### src/rtl/np_pkg.sv
// rtl/np_pkg.sv - shared defaults and FSM encoding for the np posted-write buffer
package np_pkg;

  localparam int NP_WIDTH    = 32;
  localparam int NP_ADDRSIZE = 12;
  localparam int NP_DEPTH    = 4;

  typedef enum logic [1:0] {
    ST_RUN   = 2'd0,
    ST_FLUSH = 2'd1,
    ST_DONE  = 2'd2
  } np_state_t;

endpackage

### src/rtl/np_wbuf_fifo.sv
// rtl/np_wbuf_fifo.sv - circular store queue with youngest-match address lookup
module np_wbuf_fifo
  import np_pkg::*;
#(
  parameter int WIDTH    = NP_WIDTH,
  parameter int ADDRSIZE = NP_ADDRSIZE,
  parameter int DEPTH    = NP_DEPTH
) (
  input  logic                clk,
  input  logic                reset,
  input  logic                push,
  input  logic [ADDRSIZE-1:0] push_addr,
  input  logic [WIDTH-1:0]    push_data,
  input  logic                pop,
  output logic [ADDRSIZE-1:0] head_addr,
  output logic [WIDTH-1:0]    head_data,
  output logic                full,
  output logic                empty,
  output logic                last,
  input  logic [ADDRSIZE-1:0] lookup_addr,
  output logic                hit,
  output logic [WIDTH-1:0]    hit_data
);

  localparam int PW = $clog2(DEPTH);
  localparam int CW = $clog2(DEPTH + 1);

  logic [ADDRSIZE-1:0] addr_q [DEPTH];
  logic [WIDTH-1:0]    data_q [DEPTH];
  logic [PW-1:0]       head_q;
  logic [PW-1:0]       tail_q;
  logic [CW-1:0]       count_q;
  logic [PW-1:0]       idx;
  logic                push_ok;
  logic                pop_ok;

  assign full      = (count_q == CW'(DEPTH));
  assign empty     = (count_q == '0);
  assign last      = (count_q == CW'(1));
  assign head_addr = addr_q[head_q];
  assign head_data = data_q[head_q];

  // A push into a full queue is legal only while the head leaves in the same cycle.
  assign pop_ok  = pop & ~empty;
  assign push_ok = push & (~full | pop_ok);

  always_ff @(posedge clk) begin
    if (reset) begin
      head_q  <= '0;
      tail_q  <= '0;
      count_q <= '0;
    end else begin
      if (push_ok) tail_q <= tail_q + PW'(1);
      if (pop_ok)  head_q <= head_q + PW'(1);
      case ({push_ok, pop_ok})
        2'b10:   count_q <= count_q + CW'(1);
        2'b01:   count_q <= count_q - CW'(1);
        default: count_q <= count_q;
      endcase
    end
  end

  always_ff @(posedge clk) begin
    if (push_ok) begin
      addr_q[tail_q] <= push_addr;
      data_q[tail_q] <= push_data;
    end
  end

  // Walk oldest to youngest so the last match left standing is the youngest.
  always_comb begin
    hit      = 1'b0;
    hit_data = '0;
    idx      = '0;
    for (int k = 0; k < DEPTH; k++) begin
      idx = head_q + PW'(k);
      if ((CW'(k) < count_q) && (addr_q[idx] == lookup_addr)) begin
        hit      = 1'b1;
        hit_data = data_q[idx];
      end
    end
  end

endmodule

### src/rtl/np_write_buffer.sv
// rtl/np_write_buffer.sv - posted-write buffer between the np core and synchronous memory
module np_write_buffer
  import np_pkg::*;
#(
  parameter int WIDTH    = NP_WIDTH,
  parameter int ADDRSIZE = NP_ADDRSIZE,
  parameter int DEPTH    = NP_DEPTH
) (
  input  logic                clk,
  input  logic                reset,
  input  logic                cpu_rd,
  input  logic                cpu_wr,
  input  logic [ADDRSIZE-1:0] cpu_addr,
  input  logic [WIDTH-1:0]    cpu_wdata,
  output logic [WIDTH-1:0]    cpu_rdata,
  output logic                cpu_rvalid,
  output logic                cpu_stall,
  input  logic                flush_req,
  output logic                flush_done,
  output logic                mem_wr,
  output logic [ADDRSIZE-1:0] mem_addr,
  output logic [WIDTH-1:0]    mem_wdata,
  input  logic [WIDTH-1:0]    mem_rdata,
  output logic                err
);

  np_state_t           state_q;
  logic                full, empty, last, hit;
  logic [ADDRSIZE-1:0] head_addr;
  logic [WIDTH-1:0]    head_data, hit_data;
  logic                push, pop, rd_accept;
  logic                is_rd, is_wr, rd_miss;
  logic                rvalid_q, miss_q, err_q;
  logic [WIDTH-1:0]    rdata_q;

  np_wbuf_fifo #(
    .WIDTH    (WIDTH),
    .ADDRSIZE (ADDRSIZE),
    .DEPTH    (DEPTH)
  ) u_fifo (
    .clk         (clk),
    .reset       (reset),
    .push        (push),
    .push_addr   (cpu_addr),
    .push_data   (cpu_wdata),
    .pop         (pop),
    .head_addr   (head_addr),
    .head_data   (head_data),
    .full        (full),
    .empty       (empty),
    .last        (last),
    .lookup_addr (cpu_addr),
    .hit         (hit),
    .hit_data    (hit_data)
  );

  // A simultaneous load and store is serviced as a load; the store is dropped.
  assign is_rd   = cpu_rd;
  assign is_wr   = cpu_wr & ~cpu_rd;
  assign rd_miss = is_rd & ~hit;

  // Port gated during reset so queued stores never reach memory in that cycle.
  always_comb begin
    push      = 1'b0;
    pop       = 1'b0;
    rd_accept = 1'b0;
    cpu_stall = 1'b0;
    mem_wr    = 1'b0;
    mem_addr  = '0;
    mem_wdata = '0;
    if (!reset) begin
      case (state_q)
        ST_RUN: begin
          pop       = ~empty & (full | ~rd_miss);
          cpu_stall = (rd_miss & full) | (is_wr & full & ~pop);
          rd_accept = is_rd & ~cpu_stall;
          push      = is_wr & ~cpu_stall;
          if (rd_miss && !full) mem_addr = cpu_addr;
        end
        ST_FLUSH: begin
          pop       = ~empty;
          cpu_stall = cpu_rd | cpu_wr;
        end
        default: cpu_stall = cpu_rd | cpu_wr;
      endcase
      if (pop) begin
        mem_wr    = 1'b1;
        mem_addr  = head_addr;
        mem_wdata = head_data;
      end
    end
  end

  always_ff @(posedge clk) begin
    if (reset) begin
      state_q  <= ST_RUN;
      rvalid_q <= 1'b0;
      miss_q   <= 1'b0;
      rdata_q  <= '0;
      err_q    <= 1'b0;
    end else begin
      rvalid_q <= rd_accept;
      miss_q   <= rd_accept & ~hit;
      if (rd_accept && hit)       rdata_q <= hit_data;
      else if (rvalid_q && miss_q) rdata_q <= mem_rdata;
      if (cpu_rd && cpu_wr) err_q <= 1'b1;
      case (state_q)
        ST_RUN:   if (flush_req) state_q <= ST_FLUSH;
        ST_FLUSH: if (empty || (last && pop)) state_q <= ST_DONE;
        ST_DONE:  if (!flush_req) state_q <= ST_RUN;
        default:  state_q <= ST_RUN;
      endcase
    end
  end

  // Miss data arrives straight from memory in the valid cycle, then is held locally.
  assign cpu_rdata  = (rvalid_q && miss_q) ? mem_rdata : rdata_q;
  assign cpu_rvalid = rvalid_q;
  assign flush_done = (state_q == ST_DONE);
  assign err        = err_q;

endmodule

### config.mk
export PLATFORM = asap7
export DESIGN_NAME = np_write_buffer
export DESIGN_NICKNAME = d
export VERILOG_FILES = /design/src/rtl/np_pkg.sv /design/src/rtl/np_wbuf_fifo.sv /design/src/rtl/np_write_buffer.sv
export SDC_FILE = /design/constraint.sdc
export NUM_CORES = 1
export LEC_CHECK = 0
export BUFFER_PORTS_ARGS = -buffer_cell BUFx2_ASAP7_75t_R
export CAP_MARGIN = 10
export CORE_MARGIN = 1
export CORE_UTILIZATION = 45
export CORNER = WC
export CTS_BUF_LIST = BUFx16f_ASAP7_75t_R
export CTS_CLUSTER_SIZE = 28
export DETAILED_ROUTE_END_ITERATION = 7
export PLACE_DENSITY = 0.77
export REMOVE_ABC_BUFFERS = 1
export SYNTH_ARGS = -nofsm -noshare
export SYNTH_HDL_FRONTEND = slang
export SYNTH_SLANG_ARGS = --single-unit
### constraint.sdc
# times in ps, capacitances in fF
create_clock -name clk -period 1450 [get_ports clk]
set_input_delay 290 -clock clk [delete_from_list [all_inputs] [get_ports clk]]
set_output_delay 290 -clock clk [all_outputs]
set_load 0.5 [all_outputs]
==> results of run 1 <==
-- state kept, by name, summed over array words and instances, names as in the netlist, named ones only --
signal / cells
u_fifo.count_q: 3
miss_q: 1
rdata_q: 32
u_fifo.head_q: 2
u_fifo.addr_q: 48
u_fifo.data_q: 128
err: 1
state_q: 2
cpu_rvalid: 1
u_fifo.tail_q: 2
-- power breakdown --
| part | internal (µW) | switching [µW] | total [µW] |
|---|---|---|---|
| combinational | 201 | 201 | 405 |
| sequential | 200 | 44.8 | 245 |
| clock | 69.0 | 55.7 | 125 |
-- stage by stage --
step                      hold slack [ps]  instance area [µm²]  worst slack (ps)  TNS (ps)  util, %
final                               107.6                280.5             70.26         0    47.19
after global routing                111.2                280.5             61.24         0    47.19
after CTS                           107.6                280.2             128.1         0    47.14
after detailed placement            106.2                273.5             176.5         0    46.01
after global placement              106.4                273.5             185.7         0    46.01
after floorplan                     104.4                252.4             -2434   -203779        -
-- area by class of cell --
cell class | count | area (µm²)
Timing Repair Buffer | 206 | 15.95
Inverter | 164 | 7.290
Multi-Input combinational cell | 1731 | 180.5
Fill cell | 2886 | 313.9
Clock buffer | 18 | 5.774
Clock inverter | 10 | 0.9477
Sequential cell | 222 | 64.85
Tap cell | 180 | 5.249
-- metal layers --
metal	track usage (%)	up-vias	wire [µm]
M3	23.49	1820	3371
M2	25.93	11986	2380
M4	3.261	242	983
M7	0	-	0
M5	2.879	0	277
M1	-	8356	-
M6	0	0	0
-- worst max-delay path, stage by stage (launching register included) --
cell	delay (ps)
DFFHQNx3	170
BUFx6f	74
OA211x2	129
OR3x1	71
AOI22x1	29
AND5x1	63
AO33x2	45
OR4x1	54
AND3x1	123
BUFx6f	76
AO22x1	47
BUFx2	29
-- logic make-up (layout without fill, tap and decap cells) --
group	after synthesis	in the layout	share of synthesized area, %
DFF	222	222	23.92
xor gates and xnor gates	46	46	2.726
and+or+nand+nor	784	784	26.56
AOI/OAI and AO/OA	901	901	37.41
buffers and inverters	398	398	9.391
-- cell usage in the layout, fill, tap and decap left out, drive strengths merged, types with 34 or more instances in the layout --
master,synthesis,routed
XNOR2,35,35
NAND2,222,222
AO33,34,34
OA211,216,216
AND3,58,58
NOR2,265,265
OR2,43,43
OR3,36,36
DFFHQN,222,222
OA21,53,53
AND2,88,88
INV,164,173
AO21,402,402
BUF,234,224
AO221,37,37
OA33,35,35
-- worst max path at each step --
stage,startpoint,end,slack (ps),cells past startpoint
finish,u_fifo.head_q[1],mem_addr[7],70,11
global route,u_fifo.head_q[1],mem_wdata[24],61,11
CTS,u_fifo.head_q[1],mem_addr[7],128,12
detailed placement,cpu_addr[6],mem_addr[7],177,12
global placement,cpu_addr[6],mem_addr[1],186,12
floorplan,u_fifo.head_q[0],mem_addr[0],-2434,9
==> flow_metrics.env, run 1 <==
export IMPL_synth_avg_cell_area_um2=0.1151
export IMPL_irDropWorstVdd_v=0.0009578
export IMPL_rows=90
export IMPL_worst_slew_pin_transition_ps=272.4
export IMPL_dp_hpwl_um=4607
export IMPL_reg2reg_depth=11
export IMPL_clock_tree_root_cell="BUFx16f"
export IMPL_drc=0
export IMPL_synth_cells=2351
export IMPL_leakage_uw=3.609
export IMPL_synth_area_leader_cell="DFFHQNx1"
export IMPL_cp_arrival_ps=1090
export IMPL_cp_start_kind="flop"
export IMPL_via_count=22404
export IMPL_cts_tree="built"
export IMPL_final_setup_viol_count=0
export IMPL_synth_most_common_cell="AO21x1"
export IMPL_first_pass_iters=4
export IMPL_cp_end_kind="output pin"
export IMPL_synthTopCellsByCount="AO21x1, NOR2x1, DFFHQNx1, NAND2x1, OA211x2"
export IMPL_worstSetupPathType="flop to output pin"
export IMPL_routedWlPerCell_um=2.771
export IMPL_power_uw=774.6
export IMPL_insertion_delay_ps=99
export IMPL_synth_main_ff_cell="DFFHQNx1"
export IMPL_syn_to_final_growth_pct=3.664
export IMPL_period_share_pct=95.15
export IMPL_post_cts_setup_buffer_count=0
export IMPL_placedCellCount=2501
export IMPL_regToRegStartpoint="u_fifo.head_q[1]"
export IMPL_die_h_um=26.52
export IMPL_htreeDepth=1
export IMPL_power_density_nw_per_um2=2761
export IMPL_yosysSeqAreaShare_pct=23.92
export IMPL_pin_count=162
export IMPL_synthTopCellsByArea="DFFHQNx1, AO21x1, OA211x2"
export IMPL_relSlewSlack_pct=14.86
export IMPL_hp_class="flop to flop"
export IMPL_io_buffers=161
export IMPL_clkTransAtPathRegs_ps=21
export IMPL_start_util_pct=45.53
export IMPL_regToRegSetupSlack_ps=368
export IMPL_vias_per_cell=8.852
export IMPL_hold_viol=0
export IMPL_fin_worst_skew_ps=9.063
export IMPL_min_period_ps=1380
export IMPL_ys_seq_elements=222
export IMPL_outcome="complete, no violations"
export IMPL_grt_pass1_vias=19755
export IMPL_async_flop_share_pct=0
export IMPL_worstPathRequired_ps=1160
export IMPL_detail_route_antenna_nets=0
export IMPL_maxSlewViolCount=0
export IMPL_rsz0062_at_grt="no"
export IMPL_synth_cell_types=41
export IMPL_grtUsageTotal_pct=11.45
export IMPL_cts_buffers=16
export IMPL_clockBufferDepth=3
export IMPL_drv_cap=0
export IMPL_drt_iter0_drc=774
export IMPL_syn_area_um2=270.6
export IMPL_die_w_um=26.52
export IMPL_whs_endpoint="u_fifo.data_q[0][19]"
export IMPL_die_area_um2=703.4
export IMPL_min_delay_start="u_fifo.data_q[0][19]"
export IMPL_timing_rr_end="rdata_q[22]"
export IMPL_drive_above_1_share_pct=35.35
export IMPL_nets=2422
export IMPL_grt_first_pass_wirelength_um=10460
export IMPL_cts_sinks=222
export IMPL_cts_repair_resized=0
export IMPL_n_antenna_cell=0
export IMPL_place_congestion=0.6262
export IMPL_coreArea_um2=594.4
export IMPL_ctsHoldBuffers=0
export IMPL_cp_max_fo=89
export IMPL_hold_path_depth=2
export IMPL_fmax_mhz=724.8
export IMPL_layout_cells_non_filler=2531
export IMPL_ys_warn_count=1
export IMPL_synth_top_area_share_pct=23.92
export IMPL_grt_max_degree=90
export IMPL_grt_overflow_total=0
export IMPL_routed_wl_um=7013
Note: power is estimated with default switching activity, not from simulation.
==> run 2, diff against run 1 <==
Settings changed: ABC_AREA set to 1, PLACE_DENSITY 0.77 to 0.76.
==> run 2 against run 1 <==
Against the previous run:
- core utilization down 0.17 points
- setup slack better by 56 ps
- synthesized area up 6.7%
==> flow_metrics.env, run 2 <==
export IMPL_coreArea_um2=634.6
export IMPL_power_density_nw_per_um2=2367
export IMPL_fin_worst_skew_ps=9.987
export IMPL_first_pass_iters=4
export IMPL_nets=2751
export IMPL_die_h_um=27.34
export IMPL_cp_max_fo=47
export IMPL_crit_top_cell="NOR2x1"
export IMPL_pin_count=162
export IMPL_p_comb_share_pct=52.3
export IMPL_dp_hpwl_um=4878
export IMPL_outcome="complete, no violations"
export IMPL_cts_tree="built"
export IMPL_hp_class="flop to flop"
export IMPL_synth_area_leader_cell="DFFHQNx1"
export IMPL_fill_cells=3195
export IMPL_critical_path_top_delay_family="simple AND/OR/NAND/NOR gates"
export IMPL_insertion_delay_ps=100
export IMPL_yosysSeqAreaShare_pct=22.41
export IMPL_hold_path_depth=2
export IMPL_cts_repair_resized=0
export IMPL_largest_reg_flops=128
export IMPL_grt_max_degree=101
export IMPL_period_share_pct=91.26
export IMPL_post_place_ws_ps=232.7
export IMPL_min_delay_start="u_fifo.data_q[1][15]"
export IMPL_post_cts_setup_buffer_count=0
export IMPL_synth_main_ff_cell="DFFHQNx1"
export IMPL_detail_route_antenna_nets=0
export IMPL_die_area_um2=747.3
export IMPL_ctsHoldBuffers=0
export IMPL_hold_viol=0
export IMPL_rsz0062_at_grt="no"
export IMPL_placed_cell_area_um2=291.0
export IMPL_synthTopCellsByCount="NOR2x1, AO21x1, INVx1, BUFx2, NAND2x1"
export IMPL_worstPathCellList="BUFx6f -> BUFx24 -> BUFx24 -> NAND2x1 -> OAI21x1 -> NAND2x1 -> AOI21x1 -> NOR2x1 -> NAND2x1 -> NOR2x1 -> NAND2x1 -> NOR2x1 -> NOR2x1 -> NAND3x1 -> NOR2x1 -> AOI21x1 -> BUFx2 -> AND3x1 -> BUFx2"
export IMPL_reg2reg_depth=17
export IMPL_final_setup_tns_ps=0
export IMPL_whs_endpoint="u_fifo.data_q[1][15]"
export IMPL_fin_area_um2=298.4
export IMPL_synth_avg_cell_area_um2=0.1066
export IMPL_drc=0
export IMPL_syn_to_final_growth_pct=3.296
export IMPL_routedWlPerCell_um=2.491
export IMPL_n_antenna_cell=0
export IMPL_grt_first_pass_wirelength_um=11000
export IMPL_drive_above_1_share_pct=14.30
export IMPL_vias_per_cell=7.857
export IMPL_internal_power_uw=409.6
export IMPL_clockBufferDepth=3
export IMPL_power_frac_seq_pct=30.3
export IMPL_routed_wl_um=7253
export IMPL_syn_area_um2=288.9
export IMPL_worst_slew_pin_transition_ps=290.4
export IMPL_timing_rr_end="rdata_q[15]"
export IMPL_worstSetupPathType="flop to output pin"
export IMPL_drv_cap=0
export IMPL_regToRegSetupSlack_ps=367
export IMPL_die_w_um=27.34
export IMPL_worstPathRequired_ps=1160
export IMPL_fmax_mhz=755.7
export IMPL_io_buffers=161
export IMPL_synth_top_area_share_pct=22.41
export IMPL_pwr_share_clk_pct=17.4
export IMPL_cts_sinks=222
export IMPL_leakage_uw=3.680
export IMPL_irDropWorstVdd_v=0.0009751
export IMPL_clkTransAtPathRegs_ps=23
export IMPL_ys_seq_elements=222
export IMPL_htreeDepth=1
export IMPL_regToRegStartpoint="u_fifo.head_q[0]"
export IMPL_clock_tree_root_cell="BUFx16f"
export IMPL_largest_register="u_fifo.data_q"
export IMPL_synthTopCellsByArea="DFFHQNx1, NOR2x1, AO21x1"
export IMPL_start_util_pct=45.52
export IMPL_final_setup_viol_count=0
export IMPL_maxSlewViolCount=0
export IMPL_ys_warn_count=1
export IMPL_cp_start_kind="flop"
export IMPL_rows=93
export IMPL_relSlewSlack_pct=9.238
export IMPL_largest_registers="u_fifo.data_q x128, u_fifo.addr_q x48, rdata_q x32"
export IMPL_grt_pass1_vias=21195
export IMPL_crit_slowest_cell="DFFHQNx3"
export IMPL_synth_cell_types=32
export IMPL_p_switching_uw=292.9
export IMPL_synth_most_common_cell="NOR2x1"
export IMPL_min_period_ps=1323
export IMPL_drt_iter0_drc=538
export IMPL_async_flop_share_pct=0
export IMPL_cp_end_kind="output pin"
export IMPL_cts_buffers=16
export IMPL_swShare_pct=41.48
export IMPL_synth_cells=2711
export IMPL_path_buf_inv=5
export IMPL_grtUsageTotal_pct=11.42
export IMPL_final_common_cell="NOR2x1"
export IMPL_grt_overflow_total=0
export IMPL_fin_ws_ps=126.8
export IMPL_slowest_delay_ps=129
export IMPL_cp_arrival_ps=1033
export IMPL_via_count=22880
export IMPL_final_cell_mix="NOR2x1, AO21x1, INVx1, NAND2x1, DFFHQNx1"
export IMPL_place_congestion=0.6067
## run 2: cell count changes after synthesis, sizes merged, moves of 30 or more
cell / change
AO33: -34
OA211: -184
AO21: +70
INV: +76
AND2: -34
OA33: -35
AOI21: +105
OR2: -35
NOR2: +337
OAI21: +188
AO31: -32
BUF: +30
XNOR2: -33
## run 2: cells by family (layout without fill, tap and decap cells)
logic type             count (synthesis)  in the layout  share of synthesized area [%]
AO/OA/AOI/OAI                        973            973                          35.04
buffers and inverters                504            472                          10.77
XOR/XNOR                               9              9                         0.4997
AND/OR/NAND/NOR                     1003           1003                          31.28
flip-flops                           222            222                          22.41
## run 2: tightest hold or removal path, stage by stage (launching register included)
cell,delay (ps)
DFFHQNx1,78
NOR2x1,21
AO21x1,28
## run 2: metal layers
layer,routed length (µm),track usage (%)
M7,0,0
M6,0,0
M5,261,2.407
M4,818,2.058
M3,3626,24.63
M2,2545,25.99
## run 2: stage by stage
stage	hold WS (ps)	cells	power, µW	utilization (%)
after floorplan	102.7	2447	591.5	-
after global placement	106.3	2883	573.3	45.85
after detailed placement	106.1	2883	580.3	45.85
after CTS	107.5	2910	700.8	46.88
after global routing	109.6	2912	729.1	47.02
final	107.4	2912	706.2	47.02
## run 2: worst max path at each step
| stage | end | from | cells past startpoint |
|---|---|---|---|
| after floorplan | mem_addr[0] | u_fifo.head_q[0] | 13 |
| after global placement | mem_wdata[11] | cpu_addr[11] | 15 |
| after detailed placement | mem_wdata[11] | cpu_addr[11] | 15 |
| after CTS | mem_wdata[12] | u_fifo.head_q[0] | 15 |
| after global routing | mem_wdata[12] | u_fifo.head_q[0] | 15 |
| final | mem_wdata[11] | u_fifo.head_q[0] | 19 |
## run 2: power groups by stage
| stage | Combinational [µW] | Clock [µW] | Sequential (µW) |
|---|---|---|---|
| 6_report | 369 | 123 | 214 |
| 5_1_grt | 385 | 129 | 216 |
| 4_1_cts | 363 | 123 | 214 |
| 3_5_place_dp | 362 | 0 | 218 |
| 3_3_place_gp | 356 | 0 | 218 |
| 2_1_floorplan | 361 | 0 | 231 |
## run 2: area by class of cell
type	instances	area [µm²]	area share, %
inverter	240	10.69	3.582
timing repair buffer	205	16.49	5.526
clock buffer	18	5.774	1.935
tap	233	6.794	2.277
clock inverter	9	0.7727	0.2590
multi-input combinational	1985	193.0	64.69
sequential	222	64.85	21.73
==> run 3, diff against run 2 <==
Settings changed: RECOVER_POWER set to 25.
==> run 3 against run 2 <==
Against the previous run:
- the run now ends with slew limit unresolved
- first-iteration DRC count fell by 6.3%
- largest cell class unchanged
- hold slack got worse by 0.078 ps
- critical path depth did not move
- critical path type unchanged
==> flow_metrics.env, run 3 (synthesis results as in run 2) <==
export IMPL_outcome="complete, but fails checks"
export IMPL_violations="slew limit"
export IMPL_grt_overflow_total=0
export IMPL_layout_cells_non_filler=2912
export IMPL_whs_endpoint="u_fifo.data_q[1][15]"
export IMPL_cts_buffers=16
export IMPL_drc=0
export IMPL_routedWlPerCell_um=2.493
export IMPL_cp_max_fo=47
export IMPL_grt_pass1_vias=21195
export IMPL_drt_iter0_drc=504
export IMPL_fmax_mhz=754.6
export IMPL_seqCellArea_um2=64.85
export IMPL_relSlewSlack_pct=-111.6
export IMPL_wl_m4_um=803
export IMPL_timing_rr_end="rdata_q[30]"
export IMPL_rsz0062_at_grt="no"
export IMPL_leakage_uw=3.673
export IMPL_drive_above_1_share_pct=14.26
export IMPL_final_cell_mix="NOR2x1, AO21x1, INVx1, NAND2x1, DFFHQNx1"
export IMPL_largest_register="u_fifo.data_q"
export IMPL_multi_input_area_um2=193.0
export IMPL_place_congestion=0.6067
export IMPL_clockBufferDepth=3
export IMPL_pin_count=162
export IMPL_detail_route_antenna_nets=0
export IMPL_critical_path_top_delay_family="simple AND/OR/NAND/NOR gates"
export IMPL_largest_reg_flops=128
export IMPL_cp_arrival_ps=1035
export IMPL_hold_path_depth=2
export IMPL_min_period_ps=1325
export IMPL_final_setup_viol_count=0
export IMPL_placedCellCount=2883
export IMPL_coreArea_um2=634.6
export IMPL_cts_tree="built"
export IMPL_period_share_pct=91.39
export IMPL_worstSetupPathType="flop to output pin"
export IMPL_fill_cells=3198
export IMPL_fin_worst_skew_ps=10.05
export IMPL_crit_top_cell="NOR2x1"
export IMPL_reg2reg_depth=17
export IMPL_regToRegStartpoint="u_fifo.head_q[0]"
export IMPL_cts_repair_resized=0
export IMPL_nets=2751
export IMPL_htreeDepth=1
export IMPL_vias_per_cell=7.864
export IMPL_insertion_delay_ps=100
export IMPL_hp_class="flop to flop"
export IMPL_first_pass_iters=6
export IMPL_min_delay_start="u_fifo.data_q[1][15]"
export IMPL_syn_to_final_growth_pct=3.250
export IMPL_io_buffers=161
export IMPL_routed_wl_um=7260
export IMPL_grt_first_pass_wirelength_um=11000
export IMPL_n_antenna_cell=0
export IMPL_slowest_delay_ps=129
export IMPL_cts_sinks=222
export IMPL_path_buf_inv=5
export IMPL_die_area_um2=747.3
export IMPL_crit_slowest_cell="DFFHQNx3"
export IMPL_critPathLaunch="u_fifo.head_q[0]"
export IMPL_regToRegSetupSlack_ps=360
export IMPL_largest_registers="u_fifo.data_q x128, u_fifo.addr_q x48, rdata_q x32"
export IMPL_final_common_cell="NOR2x1"
export IMPL_start_util_pct=45.52
export IMPL_fin_area_um2=298.3
export IMPL_cp_end_kind="output pin"
export IMPL_via_count=22900
export IMPL_grtUsageTotal_pct=11.42
export IMPL_ctsHoldBuffers=0
export IMPL_worstPathCellList="BUFx6f -> BUFx24 -> BUFx24 -> NAND2x1 -> OAI21x1 -> NAND2x1 -> AOI21x1 -> NOR2x1 -> NAND2x1 -> NOR2x1 -> NAND2x1 -> NOR2x1 -> NOR2x1 -> NAND3x1 -> NOR2x1 -> AOI21x1 -> BUFx2 -> AND3x1 -> BUFx2"
export IMPL_dr_wl_m3_um=3629
export IMPL_rows=93
export IMPL_cp_start_kind="flop"
export IMPL_hold_viol=0
export IMPL_wirelength_m2_um=2564
export IMPL_fin_util_pct=47.00
export IMPL_power_density_nw_per_um2=2369
export IMPL_maxSlewViolCount=168
export IMPL_clkTransAtPathRegs_ps=23
export IMPL_worst_slew_pin_transition_ps=677.0
export IMPL_placed_cell_area_um2=291.0
export IMPL_die_h_um=27.34
export IMPL_clock_tree_root_cell="BUFx16f"
export IMPL_post_cts_setup_buffer_count=0
export IMPL_die_w_um=27.34
export IMPL_worstPathRequired_ps=1160
export IMPL_drv_cap=0
export IMPL_irDropWorstVdd_v=0.0009756
export IMPL_grt_max_degree=101
export IMPL_dp_hpwl_um=4878
==> run 3: routing by layer <==
metal  part of all wire [%]  vias up  track usage, %
M3                       50     1586           24.63
M6                    0.014        0               0
M5                      3.6        4           2.407
M7                        0        -               0
M2                       35    12272           25.99
M1                        -     8807               -
M4                       11      231           2.058
==> run 3: how the worst max path moves through the flow <==
stage | slack [ps] | endpoint | depth (start not counted)
after floorplan | -2124 | mem_addr[0] | 13
after global placement | 251 | mem_wdata[11] | 15
after detailed placement | 233 | mem_wdata[11] | 15
after CTS | 134 | mem_wdata[12] | 15
after global routing | 90 | mem_wdata[12] | 15
final | 125 | mem_wdata[11] | 19
==> run 3: final cells by class <==
type	count	share of cell area, %
repair buffers	205	5.499
inverters	240	3.568
flip-flops and latches	222	21.74
well taps	233	2.278
multi-input cells	1985	64.72
clock inverters	9	0.2591
clock buffers	18	1.936
==> run 3: stage by stage <==
stage	total power [µW]	setup slack, ps	hold WS (ps)	setup TNS, ps
after CTS	700.8	134.3	107.5	0
after detailed placement	580.3	232.7	106.1	0
after global placement	573.3	250.5	106.3	0
final	706.6	124.9	107.3	0
after floorplan	591.5	-2124	102.7	-201055
after global routing	729.4	89.64	109.6	0
==> run 3: worst reg2reg max path: stages (launching register included) <==
cell      delay (ps)
DFFHQNx3         129
XNOR2x2          160
BUFx2            124
OAI21x1           37
AOI21x1           35
NOR2x1            28
OAI21x1           17
NOR2x1            25
NAND2x1           31
BUFx2            127
NOR2x1            48
BUFx2            109
AO21x1            61
AO21x1            37
OAI21x1           16
AOI21x1           28
OAI21x1           34
NOR2x1            31
==> run 3: power by group <==
part / internal (µW) / leakage [µW] / switching, µW
combinational: 159 / 2.84 / 208
sequential: 183 / 0.694 / 30.7
clock: 68.2 / 0.134 / 54.3
total: 410 / 3.67 / 293
